==> src/rtl/regfile_wb_arbiter_pkg.sv <==
// Shared constants and types for the register-bank write-back arbiter.
// Defines the architectural register count, index/data widths and the
// requester encoding used for the round-robin winner state.
package regfile_wb_arbiter_pkg;

  localparam int NREG = 16;  // architectural registers / scoreboard width
  localparam int AW   = 4;   // register index width
  localparam int DW   = 32;  // data width

  // Write-back requester identity; also the round-robin state encoding.
  typedef enum logic {
    WB_ALU = 1'b0,
    WB_MEM = 1'b1
  } wb_src_e;

endpackage

==> src/rtl/regfile_wb_arbiter_if.sv <==
// Write-back request bus carrying the ALU and load (LDR) requesters.
// master = the execute/memory side presenting requests,
// slave  = the arbiter returning same-cycle grants.
interface regfile_wb_arbiter_if;
  import regfile_wb_arbiter_pkg::*;

  logic          alu_req;
  logic [AW-1:0] alu_dest;
  logic [DW-1:0] alu_data;
  logic          alu_gnt;

  logic          mem_req;
  logic [AW-1:0] mem_dest;
  logic [DW-1:0] mem_data;
  logic          mem_gnt;

  modport master (
    output alu_req, alu_dest, alu_data,
    input  alu_gnt,
    output mem_req, mem_dest, mem_data,
    input  mem_gnt
  );

  modport slave (
    input  alu_req, alu_dest, alu_data,
    output alu_gnt,
    input  mem_req, mem_dest, mem_data,
    output mem_gnt
  );

endinterface

==> src/rtl/regfile_wb_arbiter_wb_scoreboard.sv <==
// Pending-write scoreboard: one busy bit per architectural register.
// A new issue sets a bit, an accepted write-back clears it; when both hit
// the same register in one cycle the set wins because the newly issued
// write supersedes the one that just retired. hazard looks only at the
// registered bits, so a same-cycle clear is not bypassed.
module wb_scoreboard
  import regfile_wb_arbiter_pkg::*;
(
  input  logic            clk,
  input  logic            rst,
  input  logic            set_valid,
  input  logic [AW-1:0]   set_dest,
  input  logic            clr_valid,
  input  logic [AW-1:0]   clr_dest,
  input  logic [AW-1:0]   chk_src1,
  input  logic [AW-1:0]   chk_src2,
  output logic [NREG-1:0] busy,
  output logic            hazard
);

  logic [NREG-1:0] busy_reg;
  logic [NREG-1:0] busy_next;
  logic [NREG-1:0] set_vec;
  logic [NREG-1:0] clr_vec;

  // Per-register decode of set/clear with set taking priority.
  generate
    for (genvar gi = 0; gi < NREG; gi++) begin : g_bit
      assign set_vec[gi]   = set_valid && (set_dest == AW'(gi));
      assign clr_vec[gi]   = clr_valid && (clr_dest == AW'(gi));
      assign busy_next[gi] = set_vec[gi] | (busy_reg[gi] & ~clr_vec[gi]);
    end
  endgenerate

  // Busy register; cleared by reset so requesters start from a clean slate.
  always_ff @(posedge clk) begin
    if (rst) begin
      busy_reg <= '0;
    end else begin
      busy_reg <= busy_next;
    end
  end

  assign busy   = busy_reg;
  assign hazard = busy_reg[chk_src1] | busy_reg[chk_src2];

endmodule

==> src/rtl/regfile_wb_arbiter.sv <==
// Write-back arbiter for the single write port of the 16x32 register bank.
// Round-robin between the ALU and load paths (1 bit of state), registers
// the winner onto the bank's dest/data inputs, and maintains the
// pending-write scoreboard used by the issue stage.
// Optional: define REGFILE_WB_STATS_EN to add a saturating 16-bit
// conflict_cnt output counting cycles with both requests high.
module regfile_wb_arbiter
  import regfile_wb_arbiter_pkg::*;
(
  input  logic                 clk,
  input  logic                 rst,
  regfile_wb_arbiter_if.slave  wb,
  input  logic                 issue_valid,
  input  logic [AW-1:0]        issue_dest,
  input  logic [AW-1:0]        chk_src1,
  input  logic [AW-1:0]        chk_src2,
  output logic                 hazard,
  output logic [NREG-1:0]      busy,
  output logic                 rf_we,
  output logic [AW-1:0]        rf_dest,
  output logic [DW-1:0]        rf_data
`ifdef REGFILE_WB_STATS_EN
  ,
  output logic [15:0]          conflict_cnt
`endif
);

  wb_src_e       last_winner_reg;
  wb_src_e       last_winner_next;
  logic          alu_gnt;
  logic          mem_gnt;
  logic          grant_valid;
  logic [AW-1:0] grant_dest;
  logic [DW-1:0] grant_data;

  logic          rf_we_reg;
  logic [AW-1:0] rf_dest_reg;
  logic [DW-1:0] rf_data_reg;

  // Round-robin state register: remembers who was granted last.
  always_ff @(posedge clk) begin
    if (rst) begin
      last_winner_reg <= WB_MEM;
    end else begin
      last_winner_reg <= last_winner_next;
    end
  end

  // Grant decision: a lone requester wins; on conflict the one that did not
  // win last time is granted, so a loser never waits more than one cycle.
  always_comb begin
    alu_gnt          = 1'b0;
    mem_gnt          = 1'b0;
    last_winner_next = last_winner_reg;
    if (wb.alu_req && (!wb.mem_req || last_winner_reg == WB_MEM)) begin
      alu_gnt          = 1'b1;
      last_winner_next = WB_ALU;
    end else if (wb.mem_req) begin
      mem_gnt          = 1'b1;
      last_winner_next = WB_MEM;
    end
  end

  assign wb.alu_gnt  = alu_gnt;
  assign wb.mem_gnt  = mem_gnt;
  assign grant_valid = alu_gnt | mem_gnt;
  assign grant_dest  = alu_gnt ? wb.alu_dest : wb.mem_dest;
  assign grant_data  = alu_gnt ? wb.alu_data : wb.mem_data;

  // Write-port register: one-cycle write pulse; dest/data hold when idle.
  always_ff @(posedge clk) begin
    if (rst) begin
      rf_we_reg   <= 1'b0;
      rf_dest_reg <= '0;
      rf_data_reg <= '0;
    end else begin
      rf_we_reg <= grant_valid;
      if (grant_valid) begin
        rf_dest_reg <= grant_dest;
        rf_data_reg <= grant_data;
      end
    end
  end

  assign rf_we   = rf_we_reg;
  assign rf_dest = rf_dest_reg;
  assign rf_data = rf_data_reg;

  wb_scoreboard u_scoreboard (
    .clk       (clk),
    .rst       (rst),
    .set_valid (issue_valid),
    .set_dest  (issue_dest),
    .clr_valid (grant_valid),
    .clr_dest  (grant_dest),
    .chk_src1  (chk_src1),
    .chk_src2  (chk_src2),
    .busy      (busy),
    .hazard    (hazard)
  );

`ifdef REGFILE_WB_STATS_EN
  logic [15:0] conflict_cnt_reg;

  // Saturating count of cycles in which both requesters compete.
  always_ff @(posedge clk) begin
    if (rst) begin
      conflict_cnt_reg <= '0;
    end else if (wb.alu_req && wb.mem_req && conflict_cnt_reg != 16'hFFFF) begin
      conflict_cnt_reg <= conflict_cnt_reg + 16'd1;
    end
  end

  assign conflict_cnt = conflict_cnt_reg;
`endif

endmodule

==> src/flat_wrapper.sv <==
// flat-port wrapper written by rule: the top's interface ports become plain ports
module regfile_wb_arbiter_flat import regfile_wb_arbiter_pkg::*;
  (clk, rst, issue_valid, issue_dest, chk_src1, chk_src2, hazard, busy, rf_we, rf_dest, rf_data, wb_alu_req, wb_alu_dest, wb_alu_data, wb_alu_gnt, wb_mem_req, wb_mem_dest, wb_mem_data, wb_mem_gnt);
  regfile_wb_arbiter_if wb_i ();
  input  logic clk;
  input  logic rst;
  input  logic issue_valid;
  input  logic [AW-1:0] issue_dest;
  input  logic [AW-1:0] chk_src1;
  input  logic [AW-1:0] chk_src2;
  output logic hazard;
  output logic [NREG-1:0] busy;
  output logic rf_we;
  output logic [AW-1:0] rf_dest;
  output logic [DW-1:0] rf_data;
  input wire logic [$bits(wb_i.alu_req)-1:0] wb_alu_req;
  input wire logic [$bits(wb_i.alu_dest)-1:0] wb_alu_dest;
  input wire logic [$bits(wb_i.alu_data)-1:0] wb_alu_data;
  output wire logic [$bits(wb_i.alu_gnt)-1:0] wb_alu_gnt;
  input wire logic [$bits(wb_i.mem_req)-1:0] wb_mem_req;
  input wire logic [$bits(wb_i.mem_dest)-1:0] wb_mem_dest;
  input wire logic [$bits(wb_i.mem_data)-1:0] wb_mem_data;
  output wire logic [$bits(wb_i.mem_gnt)-1:0] wb_mem_gnt;
  assign wb_i.alu_req = wb_alu_req;
  assign wb_i.alu_dest = wb_alu_dest;
  assign wb_i.alu_data = wb_alu_data;
  assign wb_alu_gnt = wb_i.alu_gnt;
  assign wb_i.mem_req = wb_mem_req;
  assign wb_i.mem_dest = wb_mem_dest;
  assign wb_i.mem_data = wb_mem_data;
  assign wb_mem_gnt = wb_i.mem_gnt;
  regfile_wb_arbiter u_core (.clk(clk), .rst(rst), .wb(wb_i), .issue_valid(issue_valid), .issue_dest(issue_dest), .chk_src1(chk_src1), .chk_src2(chk_src2), .hazard(hazard), .busy(busy), .rf_we(rf_we), .rf_dest(rf_dest), .rf_data(rf_data));
endmodule
==> config.mk <==
export PLATFORM = ihp-sg13g2
export DESIGN_NAME = regfile_wb_arbiter_flat
export DESIGN_NICKNAME = d
export VERILOG_FILES = /design/src/rtl/regfile_wb_arbiter_pkg.sv /design/src/rtl/regfile_wb_arbiter_if.sv /design/src/rtl/regfile_wb_arbiter_wb_scoreboard.sv /design/src/rtl/regfile_wb_arbiter.sv /design/src/flat_wrapper.sv
export SDC_FILE = /design/constraint.sdc
export NUM_CORES = 1
export LEC_CHECK = 0
export BUFFER_PORTS_ARGS = -buffer_cell sg13g2_buf_2
export CAP_MARGIN = 5
export CORE_MARGIN = 24
export CORE_UTILIZATION = 40
export DETAILED_ROUTE_END_ITERATION = 16
export PLACE_DENSITY = 0.75
export SLEW_MARGIN = 20
export SYNTH_ARGS = -nofsm -noshare
export SYNTH_HDL_FRONTEND = slang
export SYNTH_HIERARCHICAL = 1
export SYNTH_SLANG_ARGS = --single-unit
==> constraint.sdc <==
create_clock -name clk -period 1.05 [get_ports clk]
set_clock_uncertainty 0.05 [all_clocks]
set_input_delay 0.0525 -clock clk [delete_from_list [all_inputs] [get_ports clk]]
set_output_delay 0.0525 -clock clk [all_outputs]
set_load 0.02 [all_outputs]
# Word-level counts from Yosys, hierarchy flattened

Cells that the tools add are included.

Equality and inequality tests: 30
Bitwise logic cells: 50
Reduce and logical (&&, ||, !) cells: 38
Mux-type cells: 11
$lt $le $gt $ge: 2

Operator list:

| cell                                                 | count |
|---|---|
| equality test 4 bit (second input constant)          | 16 |
| logical AND 1 bit                                    | 33 |
| equality test 4 x 3 -> 1 bit (second input constant) | 8 |
| 2-to-1 mux 32 bit                                    | 1 |
| bitwise OR 1 bit                                     | 18 |
| bitwise AND 1 bit                                    | 16 |
| equality test 4 x 2 -> 1 bit (second input constant) | 4 |
| NOT 1 bit                                            | 16 |
| < comparator 4 x 5 -> 1 bit (second input constant)  | 2 |
| binary-select mux 1 bit (select 4 bit)               | 2 |
| equality test 4 x 1 -> 1 bit (second input constant) | 2 |
| zero test 4 bit                                      | 2 |
| 2-to-1 mux 1 bit                                     | 7 |
| 2-to-1 mux 4 bit                                     | 1 |
| nonzero test 2 bit                                   | 1 |
| zero test 1 bit                                      | 1 |
| logical OR 1 bit                                     | 1 |

Register bits after elaboration: 54
Word-level logic and storage cells: 136
Input port bits: 89
Output and inout port bits: 56

# Logic depth before layout (Yosys ltp)

Gate-level depths: netlist of run 1.

Word-level depth: 10
Gate-level depth with buffers: 7

# Hierarchy

The synthesis of run 1 kept the hierarchy.

Modules (own cells, without submodules):

| module             | area each (sq um) | cells each | instances |
|---|---|---|---|
| regfile_wb_arbiter | 3695.9            | 220        | 1 |
| wb_scoreboard      | 1861.5            | 112        | 1 |

# Worst setup path after synthesis of run 1

OpenSTA, ideal clock, no wires.

Path type: register to register
Start point: register u_core.last_winner_reg
End point: register u_core.u_scoreboard.busy_reg[4] (netlist: u_core/u_scoreboard/busy[4])
Arrival time: 961 ps
Clock period less this slack: 1137 ps
Cell stages (with the launch flop): 8
Setup time: 126 ps
Setup slack: -87 ps
Path through: dfrbpq_1 nand2b_1 nand2_2 mux2_1 nor2b_1 nand2b_1 o21ai_1 a21oi_1

Cells in the longest elaborated chain, start to end: 9
Elaborated cells between the ends (all ways): 11

RTL lines:

| what                         | line                                   | source |
|---|---|---|
| start, declared              | regfile_wb_arbiter.sv:28               | `wb_src_e last_winner_reg;` |
| start signal, assigned       | regfile_wb_arbiter.sv:45               | `last_winner_reg <= last_winner_next;` |
| logical OR 1 bit             | regfile_wb_arbiter.sv:55               | `if (wb.alu_req && (!wb.mem_req \|\| last_winner_reg == WB_MEM)) begin` |
| logical AND 1 bit            | regfile_wb_arbiter.sv:55               |  |
| 2-to-1 mux 1 bit             | regfile_wb_arbiter.sv:55               |  |
| 2-to-1 mux 4 bit             | regfile_wb_arbiter.sv:67               | `assign grant_dest = alu_gnt ? wb.alu_dest : wb.mem_dest;` |
| net u_core.grant_dest[1]     | regfile_wb_arbiter.sv:33               | `logic [AW-1:0] grant_dest;` |
| equality test 4 x 3 -> 1 bit | regfile_wb_arbiter_wb_scoreboard.sv:30 | `assign clr_vec[gi] = clr_valid && (clr_dest == AW'(gi));` |
| logical AND 1 bit            | regfile_wb_arbiter_wb_scoreboard.sv:30 |  |
| NOT 1 bit                    | regfile_wb_arbiter_wb_scoreboard.sv:31 | `assign busy_next[gi] = set_vec[gi] \| (busy_reg[gi] & ~clr_vec[gi]);` |
| bitwise AND 1 bit            | regfile_wb_arbiter_wb_scoreboard.sv:31 |  |
| bitwise OR 1 bit             | regfile_wb_arbiter_wb_scoreboard.sv:31 |  |
| end signal, assigned         | regfile_wb_arbiter_wb_scoreboard.sv:40 | `busy_reg <= busy_next;` |
| end, declared                | regfile_wb_arbiter_wb_scoreboard.sv:21 | `logic [NREG-1:0] busy_reg;` |

The timed path passes the listed nets, and every way through them passes these cells.
A chain may end at the register's enable or synchronous reset.

# Worst setup path after layout of run 1

Start point: register u_core.last_winner_reg
End point: register u_core.u_scoreboard.busy_reg[9] (netlist: u_core/u_scoreboard/busy[9])

Cells in the longest elaborated chain, start to end: 9
Elaborated cells between the ends (all ways): 11

RTL lines:

| what                     | line |
|---|---|
| logical OR 1 bit         | regfile_wb_arbiter.sv:55 |
| logical AND 1 bit        | regfile_wb_arbiter.sv:55 |
| 2-to-1 mux 1 bit         | regfile_wb_arbiter.sv:55 |
| 2-to-1 mux 4 bit         | regfile_wb_arbiter.sv:67 |
| net u_core.grant_dest[1] | regfile_wb_arbiter.sv:33 |
| equality test 4 bit      | regfile_wb_arbiter_wb_scoreboard.sv:30 |
| logical AND 1 bit        | regfile_wb_arbiter_wb_scoreboard.sv:30 |
| NOT 1 bit                | regfile_wb_arbiter_wb_scoreboard.sv:31 |
| bitwise AND 1 bit        | regfile_wb_arbiter_wb_scoreboard.sv:31 |
| bitwise OR 1 bit         | regfile_wb_arbiter_wb_scoreboard.sv:31 |

The timed path passes the listed nets, and every way through them passes these cells.

==> out/results.ini, run 1 <==
[setup_path]
cp_max_fo = 5
crit_required_ps = 1120
worstSetupEndpointType = flop
rrSetupSlack_ps = -110
cp.arrival_ps = 1230
critPathKind = reg2reg
setup.worst_path.start_class = flop

[finish]
instances_no_fill = 663
largest_reg_flops = 32
syn2layout_area_growth_pct = 60.20
layout_commonest_cell = buf_2
antenna_cells = 0
final_nets = 752
final_cell_mix = buf_2, nand3_1, dlygate4sd3_1, tiehi, nand2_1
drive_above_1_share_pct = 29.86

[sta]
final_max_slew_viol_count = 0
timing.fmax_mhz = 861.2
drv_fanout = 0
fin_ws_ps = -111.2
finalSetupViolations = 17
finalSetupTns_ps = -1128
timing.final.crit_share_pct = 110.6
tightest_slew_ps = 180.9
rsz0062_at_grt = true
hold_viol = 0
period_needed_ps = 1161
relSlewSlack_pct = 92.79
fin_worst_hold_slack_ps = 40.44

[clock_network]
clock_sinks = 54
cts_tree = done
path_clk_slew_ps = 50
max-clock-path-buffers = 2
cts_made_buffers = 9
cts_root_buf = buf_4
insertion_delay_ps = 230
htree_levels = 3

[synth]
synth_seq_cells = 54
synth_area_um2 = 5558
synth_warnings = 5
yosys.area.top_type = dfrbpq_1
syn_avg_cell_area_um2 = 16.74
synth.distinct_cells = 29
synth_top_area_share_pct = 47.60
synthTopCellsByArea = dfrbpq_1, nand3_1, nand2_1
synth-seq-area-share_pct = 47.60
synth_cells = 332

[job]
maxCapViolations = 0

[detailed_routing]
drt_iter0_drc = 342
vias = 3668
ant_nets = 0
drtPass1Iterations = 6
vias_per_cell = 5.532
avgRoutedWirePerCell_um = 27.57
drc = 0
routed_wl_mm = 18.28

[global_route]
grt_overflow = 0
antenna_found_initial = 0
grt_pass1_wl_mm = 27.35
grt_usage_pct = 8.786
grt_max_degree = 9
grt_pass1_vias = 3743

[power_and_ir_drop]
power_mw = 4.607
power.leakage_nw = 353.8
vdd_drop_max_mv = 7.724
powerDensity_nw_per_um2 = 517.4

[floorplanning]
initial_core_util_pct = 41.67
row_count = 30
taps = 0
pin_count = 145
die_h_um = 165.9
die_w_um = 165.9
die-area_um2 = 27510
core_area_um2 = 13340

[placed_design]
dpl.hpwl_mm = 12.99
dpl.cell_count = 556
port_buffers = 144
gp_congestion = 0.5626

[outcome]
outcome = complete, but fails checks
violations = negative setup slack

[hold_path]
hold_path.class = in2reg

per-layer routing:
metal / up-vias / track usage [%] / wire length (um)
Metal1: 1843 / - / -
Metal2: 1632 / 22.85 / 9730
Metal3: 189 / 12.62 / 7354
Metal4: 4 / 0.9242 / 1143
Metal5: - / 0 / 52
power breakdown:
group / internal (mW) / switching [mW]
Clock: 0.322 / 0.414
Sequential: 2.92 / 0.0435
Combinational: 0.481 / 0.425
worst paths after layout:
kind                            cells after the start                           startpoint                                      to
worst max-delay path                                8  u_core/last_winner_reg$_SDFFE_PP1P_  u_core/u_scoreboard/busy[9]$_SDFF_PP0_
worst min-delay path                                3                        issue_dest[0]  u_core/u_scoreboard/busy[8]$_SDFF_PP0_
worst max register to register                      8  u_core/last_winner_reg$_SDFFE_PP1P_  u_core/u_scoreboard/busy[9]$_SDFF_PP0_
worst min register to register                      2      u_core/rf_data[15]$_SDFFE_PP0P_         u_core/rf_data[15]$_SDFFE_PP0P_
cell families after synthesis:
kind of cell,share of synthesized area [%]
other,0.2612
multiplexers,6.105
buffers and inverters,7.476
AND/OR/NAND/NOR,32.35
flip-flops,47.60
AO/OA/AOI/OAI,6.201
cell usage after synthesis:
library cell and count:
or2_2 1, or2_1 1, nor2b_2 2, dfrbpq_1 54, mux2_1 4, nor2b_1 9, nor2_1 4, buf_1 1
nand3_1 113, a21o_1 1, buf_8 8, nand2b_1 8, buf_16 1, tiehi 2, and2_1 4, mux4_1 7
nand3b_1 2, buf_4 10, inv_1 2, o21ai_1 18, and3_1 1, buf_2 2, nor3_2 1, a21oi_1 15
nand2_2 1, and4_1 1, nand4_1 6, a22oi_1 3, nand2_1 50
repair_timing:
item,in CTS,in global routing
endpoints found under the hold margin,41,1
setup buffers,17,3
hold buffers,77,1
gates resized for setup,18,8
pin swaps,15,17
endpoints found under the setup margin,39,41
area by class of cell:
type / instances / area (um^2)
Fill cell: 635 / 4433
Timing Repair Buffer: 290 / 3182
Sequential cell: 54 / 2665
Multi-Input combinational cell: 252 / 2511
Tie cell: 54 / 391.9
Clock buffer: 9 / 130.6
Clock inverter: 2 / 10.89
Inverter: 2 / 10.89
critical path, cell delays in order, from the launching register on:
cell      delay (ps)
dfrbpq_1         190
nand2b_2         110
nand2_2           80
mux2_1           200
nor2b_2          110
buf_1            100
nand3_1           90
a22oi_1           90
nor2_1            40
stage by stage:
step | worst slack, ps | area [um^2] | utilization, %
floorplan | -57.38 | 5942 | -
global placement | -74.55 | 7267 | 54.49
detailed placement | -92.97 | 7267 | 54.49
CTS | -83.58 | 8842 | 66.30
global route | -171.5 | 8903 | 66.76
finish | -111.2 | 8903 | 66.76
Note: power is estimated with default switching activity, not from simulation.
==> inputs of run 2 (changes only) <==
SYNTH_HIERARCHICAL = not set   (was 1)
==> run 2 against run 1 <==
The flow still finishes with violations (negative setup slack). Utilization is 6.7 points lower. Fmax is 2.3% lower. Critical path depth is 2 lower. Via count down 18%. Count of clock-buffer cells in the layout stayed put. Clock power is essentially flat. Non-clock buffer count fell by 92. Synthesized cell count shrank 5.1%. Combinational power shrank 5.3%. Routed wire length fell by 17%. Critical endpoint is now hazard. Largest power group unchanged.
==> out/results.ini, run 2 <==
[outcome]
outcome = complete, but fails checks  ; unchanged
violations = negative setup slack  ; unchanged

[clock_network]
htree_levels = 3  ; unchanged
max-clock-path-buffers = 2  ; unchanged
path_clk_slew_ps = 50  ; about the same
cts_tree = done  ; unchanged
cts_made_buffers = 9  ; unchanged
cts_root_buf = buf_4  ; unchanged
insertion_delay_ps = 230  ; about the same
clock_sinks = 54  ; unchanged

[sta]
finalSetupTns_ps = -1152  ; was -1128 ps
fin_ws_ps = -138.5  ; was -111.2 ps
drv_fanout = 0  ; unchanged
tightest_slew_ps = 186.7  ; was 180.9 ps
fin_worst_hold_slack_ps = 44.11  ; was 40.44 ps
timing.fmax_mhz = 841.4  ; was 861.2 MHz
hold_viol = 0  ; unchanged
relSlewSlack_pct = 92.56  ; was 92.79%
period_needed_ps = 1189  ; was 1161 ps
final_max_slew_viol_count = 0  ; unchanged
finalSetupViolations = 40  ; was 17
rsz0062_at_grt = true  ; unchanged
timing.final.crit_share_pct = 113.2  ; was 110.6%

[floorplanning]
die-area_um2 = 27910  ; was 27,510 um^2
core_area_um2 = 13500  ; was 13,340 um^2
taps = 0  ; unchanged
initial_core_util_pct = 42.00  ; was 41.67%
row_count = 30  ; unchanged
pin_count = 145  ; unchanged
die_h_um = 167.1  ; was 165.9 um
die_w_um = 167.1  ; was 165.9 um

[global_route]
antenna_found_initial = 0  ; unchanged
grt_pass1_wl_mm = 22.13  ; was 27.35 mm
grt_usage_pct = 7.079  ; was 8.786%
grt_pass1_vias = 3137  ; was 3,743
grt_max_degree = 9  ; unchanged
grt_overflow = 0  ; unchanged

[setup_path]
cp_max_fo = 4  ; was 5
critical_path.max_stage_delay_ps = 210  ; was 200 ps
worstSetupEndpointType = output pin  ; was flop
crit_required_ps = 950  ; was 1120 ps
setup.worst_path.start_class = flop  ; unchanged
path_cells = mux2_1 -> nand4_1 -> and4_1 -> nand4_1 -> or3_1 -> buf_8  ; was nand2b_2 -> nand2_2 -> mux2_1 -> nor2b_2 -> buf_1 -> nand3_1 -> a22oi_1 -> nor2_1
crit_buf_inv = 1  ; unchanged
critPathKind = reg2out  ; was reg2reg
cp.depth = 6  ; was 8
cpMostUsedCell = nand4_1
cp.arrival_ps = 1090  ; was 1230 ps
crit_family = simple AND/OR/NAND/NOR gates  ; unchanged
worstRegToRegCells = 7  ; was 8
critPathSlowestCell = dfrbpq_2  ; was mux2_1

[placed_design]
dpl.hpwl_mm = 12.54  ; was 12.99 mm
gp_congestion = 0.5921  ; was 0.5626
port_buffers = 144  ; unchanged

[synth]
synth_seq_cells = 54  ; unchanged
synth_cells = 315  ; was 332
synth_most_common_cell = dfrbpq_1  ; was nand3_1
synth_top_area_share_pct = 46.67  ; was 47.60%
yosys.area.top_type = dfrbpq_1  ; unchanged
synth.distinct_cells = 30  ; was 29
synth_area_um2 = 5670  ; was 5558 um^2
synthTopCellsByArea = dfrbpq_1, mux2_1, a22oi_1  ; was dfrbpq_1, nand3_1, nand2_1
ys_top_cells_by_count = dfrbpq_1, mux2_1, inv_1, a22oi_1, nand2_1  ; was nand3_1, dfrbpq_1, nand2_1, o21ai_1, a21oi_1
synth-seq-area-share_pct = 46.67  ; was 47.60%
synth_warnings = 1  ; was 5
synth-main-ff-cell = dfrbpq_1  ; unchanged
syn_avg_cell_area_um2 = 18.00  ; was 16.74 um^2

[detailed_routing]
wl_metal2_mm = 7.632  ; was 9.730 mm
ant_nets = 0  ; unchanged
drc = 0  ; unchanged
route.metal3.wl_mm = 7.338  ; was 7.354 mm
vias_per_cell = 5.355  ; was 5.532
wl_metal4_um = 206  ; was 1.143 mm
avgRoutedWirePerCell_um = 27.11  ; was 27.57 um
vias = 2999  ; was 3,668
drt_iter0_drc = 168  ; was 342
drtPass1Iterations = 4  ; was 6
routed_wl_mm = 15.18  ; was 18.28 mm

[finish]
layout_commonest_cell = buf_2  ; unchanged
multiInputGateArea_um2 = 2517  ; was 2511 um^2
ff_latch_area_um2 = 2651  ; was 2665 um^2
drive_above_1_share_pct = 33.39  ; was 29.86%
largest_reg_flops = 32  ; unchanged
post-route-util_pct = 60.03  ; was 66.76%
nFillCells = 706  ; was 635
final_cell_mix = buf_2, tiehi, dfrbpq_1, mux2_1, inv_1  ; was buf_2, nand3_1, dlygate4sd3_1, tiehi, nand2_1
antenna_cells = 0  ; unchanged
final_nets = 649  ; was 752
syn2layout_area_growth_pct = 42.91  ; was 60.20%

[power_and_ir_drop]
powerDensity_nw_per_um2 = 561.9  ; was 517.4 nW/um^2
power.leakage_nw = 396.6  ; was 353.8 nW
vdd_drop_max_mv = 10.89  ; was 7.724 mV

[hold_path]
min_path_cells = 4  ; was 3
hold_path.class = in2reg  ; unchanged

[job]
maxCapViolations = 0  ; unchanged

run 2: changes by cell type in the layout (fill, tap and decap cells not counted), sizes merged, moves of 4 or more:
cell,change
a21oi,+7
a22oi,+33
buf,-18
dlygate4sd3,-74
inv,+37
mux2,+46
nand2,-28
nand2b,-4
nand3,-105
nand3b,+4
nor2,+4
nor3,+5
run 2: what timing repair did:
item	CTS	global route
pin swaps	26	22
hold buffers	4	0
setup endpoints to repair	34	53
setup buffers	11	7
gates resized for setup	11	17
hold endpoints to repair	6	0
run 2: logic make-up after synthesis:
| group | synth area share, % |
|---|---|
| other | 0.1280 |
| AOI/OAI and AO/OA | 13.23 |
| buffers and inverters | 9.058 |
| and+or+nand+nor | 12.23 |
| DFF | 46.67 |
| muxes | 18.69 |
run 2: stage by stage:
stage               total power [mW]  std cells  cell area [um^2]  setup WS, ps
floorplan                      3.414        368              6055         36.81
global placement               3.733        528              7532         23.40
detailed placement             3.755        528              7532        -22.48
CTS                            4.543        554              7942        -140.8
global route                   4.728        560              8103        -218.8
finish                         4.553        560              8103        -138.5
run 2: final cells by class:
type | instances | share of cell area [%]
Inverter | 39 | 2.799
Tie cell | 54 | 4.837
Multi-Input combinational cell | 204 | 31.06
Clock buffer | 9 | 1.612
Sequential cell | 54 | 32.71
Clock inverter | 2 | 0.1343
Timing Repair Buffer | 198 | 26.85
run 2: worst paths after layout:
kind                                            from                                endpoint  slack [ps]
max          u_core.u_scoreboard.busy[15]$_SDFF_PP0_                                  hazard        -140
min reg2reg          u_core.rf_data[27]$_SDFFE_PP0P_         u_core.rf_data[27]$_SDFFE_PP0P_         270
max reg2reg      u_core.last_winner_reg$_SDFFE_PP1P_  u_core.u_scoreboard.busy[8]$_SDFF_PP0_         -80
min                                   wb_alu_data[3]          u_core.rf_data[3]$_SDFFE_PP0P_          40
run 2: per-layer routing:
metal / vias to the layer above / track usage (%) / share of wire [%]
Metal1: 1598 / - / -
Metal2: 1351 / 16.49 / 50
Metal3: 48 / 12.26 / 48
Metal4: 2 / 0 / 1.4
Metal5: - / 0 / 0.0066
run 2: worst reg2reg max path, stage delays in order, from the launching register on:
cell and delay, ps:
dfrbpq_1 180, nand2b_2 110, nand2_2 100, buf_2 110, mux2_1 180, buf_8 100
o21ai_1 90, a21oi_1 80
run 2: power by group:
| group | switching (mW) | internal, mW |
|---|---|---|
| clock | 0.415 | 0.322 |
| sequential | 0.0444 | 2.91 |
| combinational | 0.397 | 0.461 |
==> inputs of run 3 (changes only) <==
REMOVE_ABC_BUFFERS = 1   (was not set)
==> run 3 against run 2 <==
The run still ends with negative setup slack unresolved. Final cell count stayed put. Non-clock buffer count stayed put. First-iteration DRC count decreased by 10%. Largest cell class unchanged. Highest routed layer unchanged.
==> out/results.ini, run 3 (synthesis results as in run 2) <==
[power_and_ir_drop]
power_frac_comb_pct = 18.6  ; was 18.9%
vdd_drop_max_mv = 7.253  ; was 10.89 mV
seqPwrFrac_pct = 65.2  ; was 65.0%
switching_share_pct = 18.66  ; was 18.82%
power.switching_mw = 0.8458  ; was 0.8571 mW
internal-power_mw = 3.687  ; was 3.695 mW
powerDensity_nw_per_um2 = 562.4  ; was 561.9 nW/um^2
power.leakage_nw = 397.7  ; was 396.6 nW
power_frac_clock_pct = 16.2  ; about the same

[setup_path]
setup.worst_path.start_class = flop  ; unchanged
crit_required_ps = 950  ; about the same
cp_max_fo = 4  ; unchanged
cp.arrival_ps = 1100  ; was 1090 ps
worstRegToRegCells = 8  ; was 7
worstSetupEndpointType = output pin  ; unchanged
critPathKind = reg2out  ; unchanged
rrSetupSlack_ps = -70  ; was -80 ps
r2r_end = u_core.rf_data[11]$_SDFFE_PP0P_  ; was u_core.u_scoreboard.busy[8]$_SDFF_PP0_
r2r_start = u_core.last_winner_reg$_SDFFE_PP1P_  ; unchanged

[detailed_routing]
drtPass1Iterations = 4  ; unchanged
vias_per_cell = 5.341  ; was 5.355
ant_nets = 0  ; unchanged
routed_wl_mm = 14.88  ; was 15.18 mm
vias = 2991  ; was 2,999
avgRoutedWirePerCell_um = 26.58  ; was 27.11 um
drc = 0  ; unchanged
drt_iter0_drc = 151  ; was 168

[outcome]
violations = negative setup slack  ; unchanged
outcome = complete, but fails checks  ; unchanged

[sta]
relSlewSlack_pct = 92.28  ; was 92.56%
final_max_slew_viol_count = 0  ; unchanged
rsz0062_at_grt = true  ; unchanged
timing.fmax_mhz = 833.0  ; was 841.4 MHz
hold_viol = 0  ; unchanged
period_needed_ps = 1200  ; was 1189 ps
timing.final.crit_share_pct = 114.3  ; was 113.2%
tightest_slew_ps = 193.5  ; was 186.7 ps
fin_ws_ps = -150.4  ; was -138.5 ps
finalSetupViolations = 31  ; was 40
drv_fanout = 0  ; unchanged
finalSetupTns_ps = -591.9  ; was -1152 ps
fin_worst_hold_slack_ps = 45.74  ; was 44.11 ps

[global_route]
grt_overflow = 0  ; unchanged
grt_pass1_vias = 3225  ; was 3,137
antenna_found_initial = 0  ; unchanged
grt_usage_pct = 6.933  ; was 7.079%
grt_max_degree = 9  ; unchanged
grt_pass1_wl_mm = 21.82  ; was 22.13 mm

[finish]
nFillCells = 707  ; was 706
layout_commonest_cell = buf_2  ; unchanged
drive_above_1_share_pct = 32.14  ; was 33.39%
antenna_cells = 0  ; unchanged
syn2layout_area_growth_pct = 42.18  ; was 42.91%
final_nets = 649  ; unchanged
post-route-util_pct = 59.72  ; was 60.03%
final_cell_mix = buf_2, tiehi, dfrbpq_1, mux2_1, inv_1  ; unchanged
largest_reg_flops = 32  ; unchanged

[floorplanning]
die_h_um = 167.1  ; unchanged
die-area_um2 = 27910  ; unchanged
taps = 0  ; unchanged
die_w_um = 167.1  ; unchanged
pin_count = 145  ; unchanged
core_area_um2 = 13500  ; unchanged
row_count = 30  ; unchanged
initial_core_util_pct = 42.00  ; unchanged

[hold_path]
min_to = u_core.rf_data[6]$_SDFFE_PP0P_  ; was u_core.rf_data[3]$_SDFFE_PP0P_
hold_path.class = in2reg  ; unchanged
min_path_cells = 4  ; unchanged
worstHoldStart = wb_alu_data[6]  ; was wb_alu_data[3]

[clock_network]
cts_tree = done  ; unchanged
cts_made_buffers = 9  ; unchanged
path_clk_slew_ps = 50  ; about the same
clock_sinks = 54  ; unchanged
insertion_delay_ps = 230  ; about the same
htree_levels = 3  ; unchanged
max-clock-path-buffers = 2  ; unchanged
cts_root_buf = buf_4  ; unchanged

[placed_design]
port_buffers = 144  ; unchanged
dpl.hpwl_mm = 12.41  ; was 12.54 mm
gp_congestion = 0.6067  ; was 0.5921

[job]
maxCapViolations = 0  ; unchanged

==> run 3: cell types whose count changed in the layout (fill, tap and decap cells not counted) <==
cell / delta
buf_8: -2
buf_2: -4
buf_1: +6
inv_1: +1
inv_2: -1
==> run 3: worst max-delay path by stage <==
stage / start / endpoint / slack, ps / depth (start not counted)
final: u_core.u_scoreboard.busy[14]$_SDFF_PP0_ / hazard / -150 / 6
after CTS: u_core.u_scoreboard.busy[14]$_SDFF_PP0_ / hazard / -140 / 6
after detailed placement: u_core.last_winner_reg$_SDFFE_PP1P_ / u_core.u_scoreboard.busy[8]$_SDFF_PP0_ / -20 / 6
after floorplan: wb_mem_req / u_core.rf_we$_SDFF_PP0_ / -100 / 2
after global placement: u_core.last_winner_reg$_SDFFE_PP1P_ / u_core.rf_data[26]$_SDFFE_PP0P_ / 20 / 8
after global routing: u_core.u_scoreboard.busy[14]$_SDFF_PP0_ / hazard / -220 / 6
==> run 3: cell type report <==
class                   count  area, um^2  share of cell area (%)
clock inverters             2       10.89                  0.1350
clock buffers               9       130.6                   1.621
tie cells                  54       391.9                   4.862
flip-flops and latches     54        2651                   32.88
repair buffers            198        2136                   26.49
multi-input cells         204        2517                   31.22
inverters                  39       225.0                   2.791
==> run 3: power by group through the flow <==
stage	clock network, mW	logic (mW)	registers (mW)
detailed placement	0	0.737	2.99
global placement	0	0.722	2.99
finish	0.733	0.844	2.96
global route	0.838	0.909	2.96
floorplan	0	0.300	3.05
CTS	0.763	0.788	2.96
==> run 3: metrics by stage <==
stage	area [um^2]	setup WS [ps]	instances	power, mW
after floorplan	5766	-97.82	351	3.350
after global placement	7452	22.74	530	3.712
after detailed placement	7452	-21.17	530	3.731
after CTS	7853	-136.7	553	4.507
after global routing	8061	-223.7	560	4.710
final	8061	-150.4	560	4.533
==> run 3: per-layer routing <==
layer	global-route usage, %	part of all wire (%)	routed length (um)
Metal2	14.88	47	7066
Metal3	12.91	50	7486
Metal4	0.09540	1.8	274
Metal5	0	0.36	54
==> run 3: critical path: stages, from the launching register on <==
cell and delay [ps]:
dfrbpq_2 210, mux2_1 120, nand4_1 40, and4_1 160, nand4_1 90, or3_1 170
buf_8 90
==> run 3: timing repair <==
item / in CTS / in global routing
setup endpoints to repair: 38 / 54
resized for setup: 14 / 9
hold buffers: 4 / 0
setup buffers: 8 / 7
gates cloned: 0 / 0
endpoints found under the hold margin: 6 / 0
pin swaps: 7 / 26
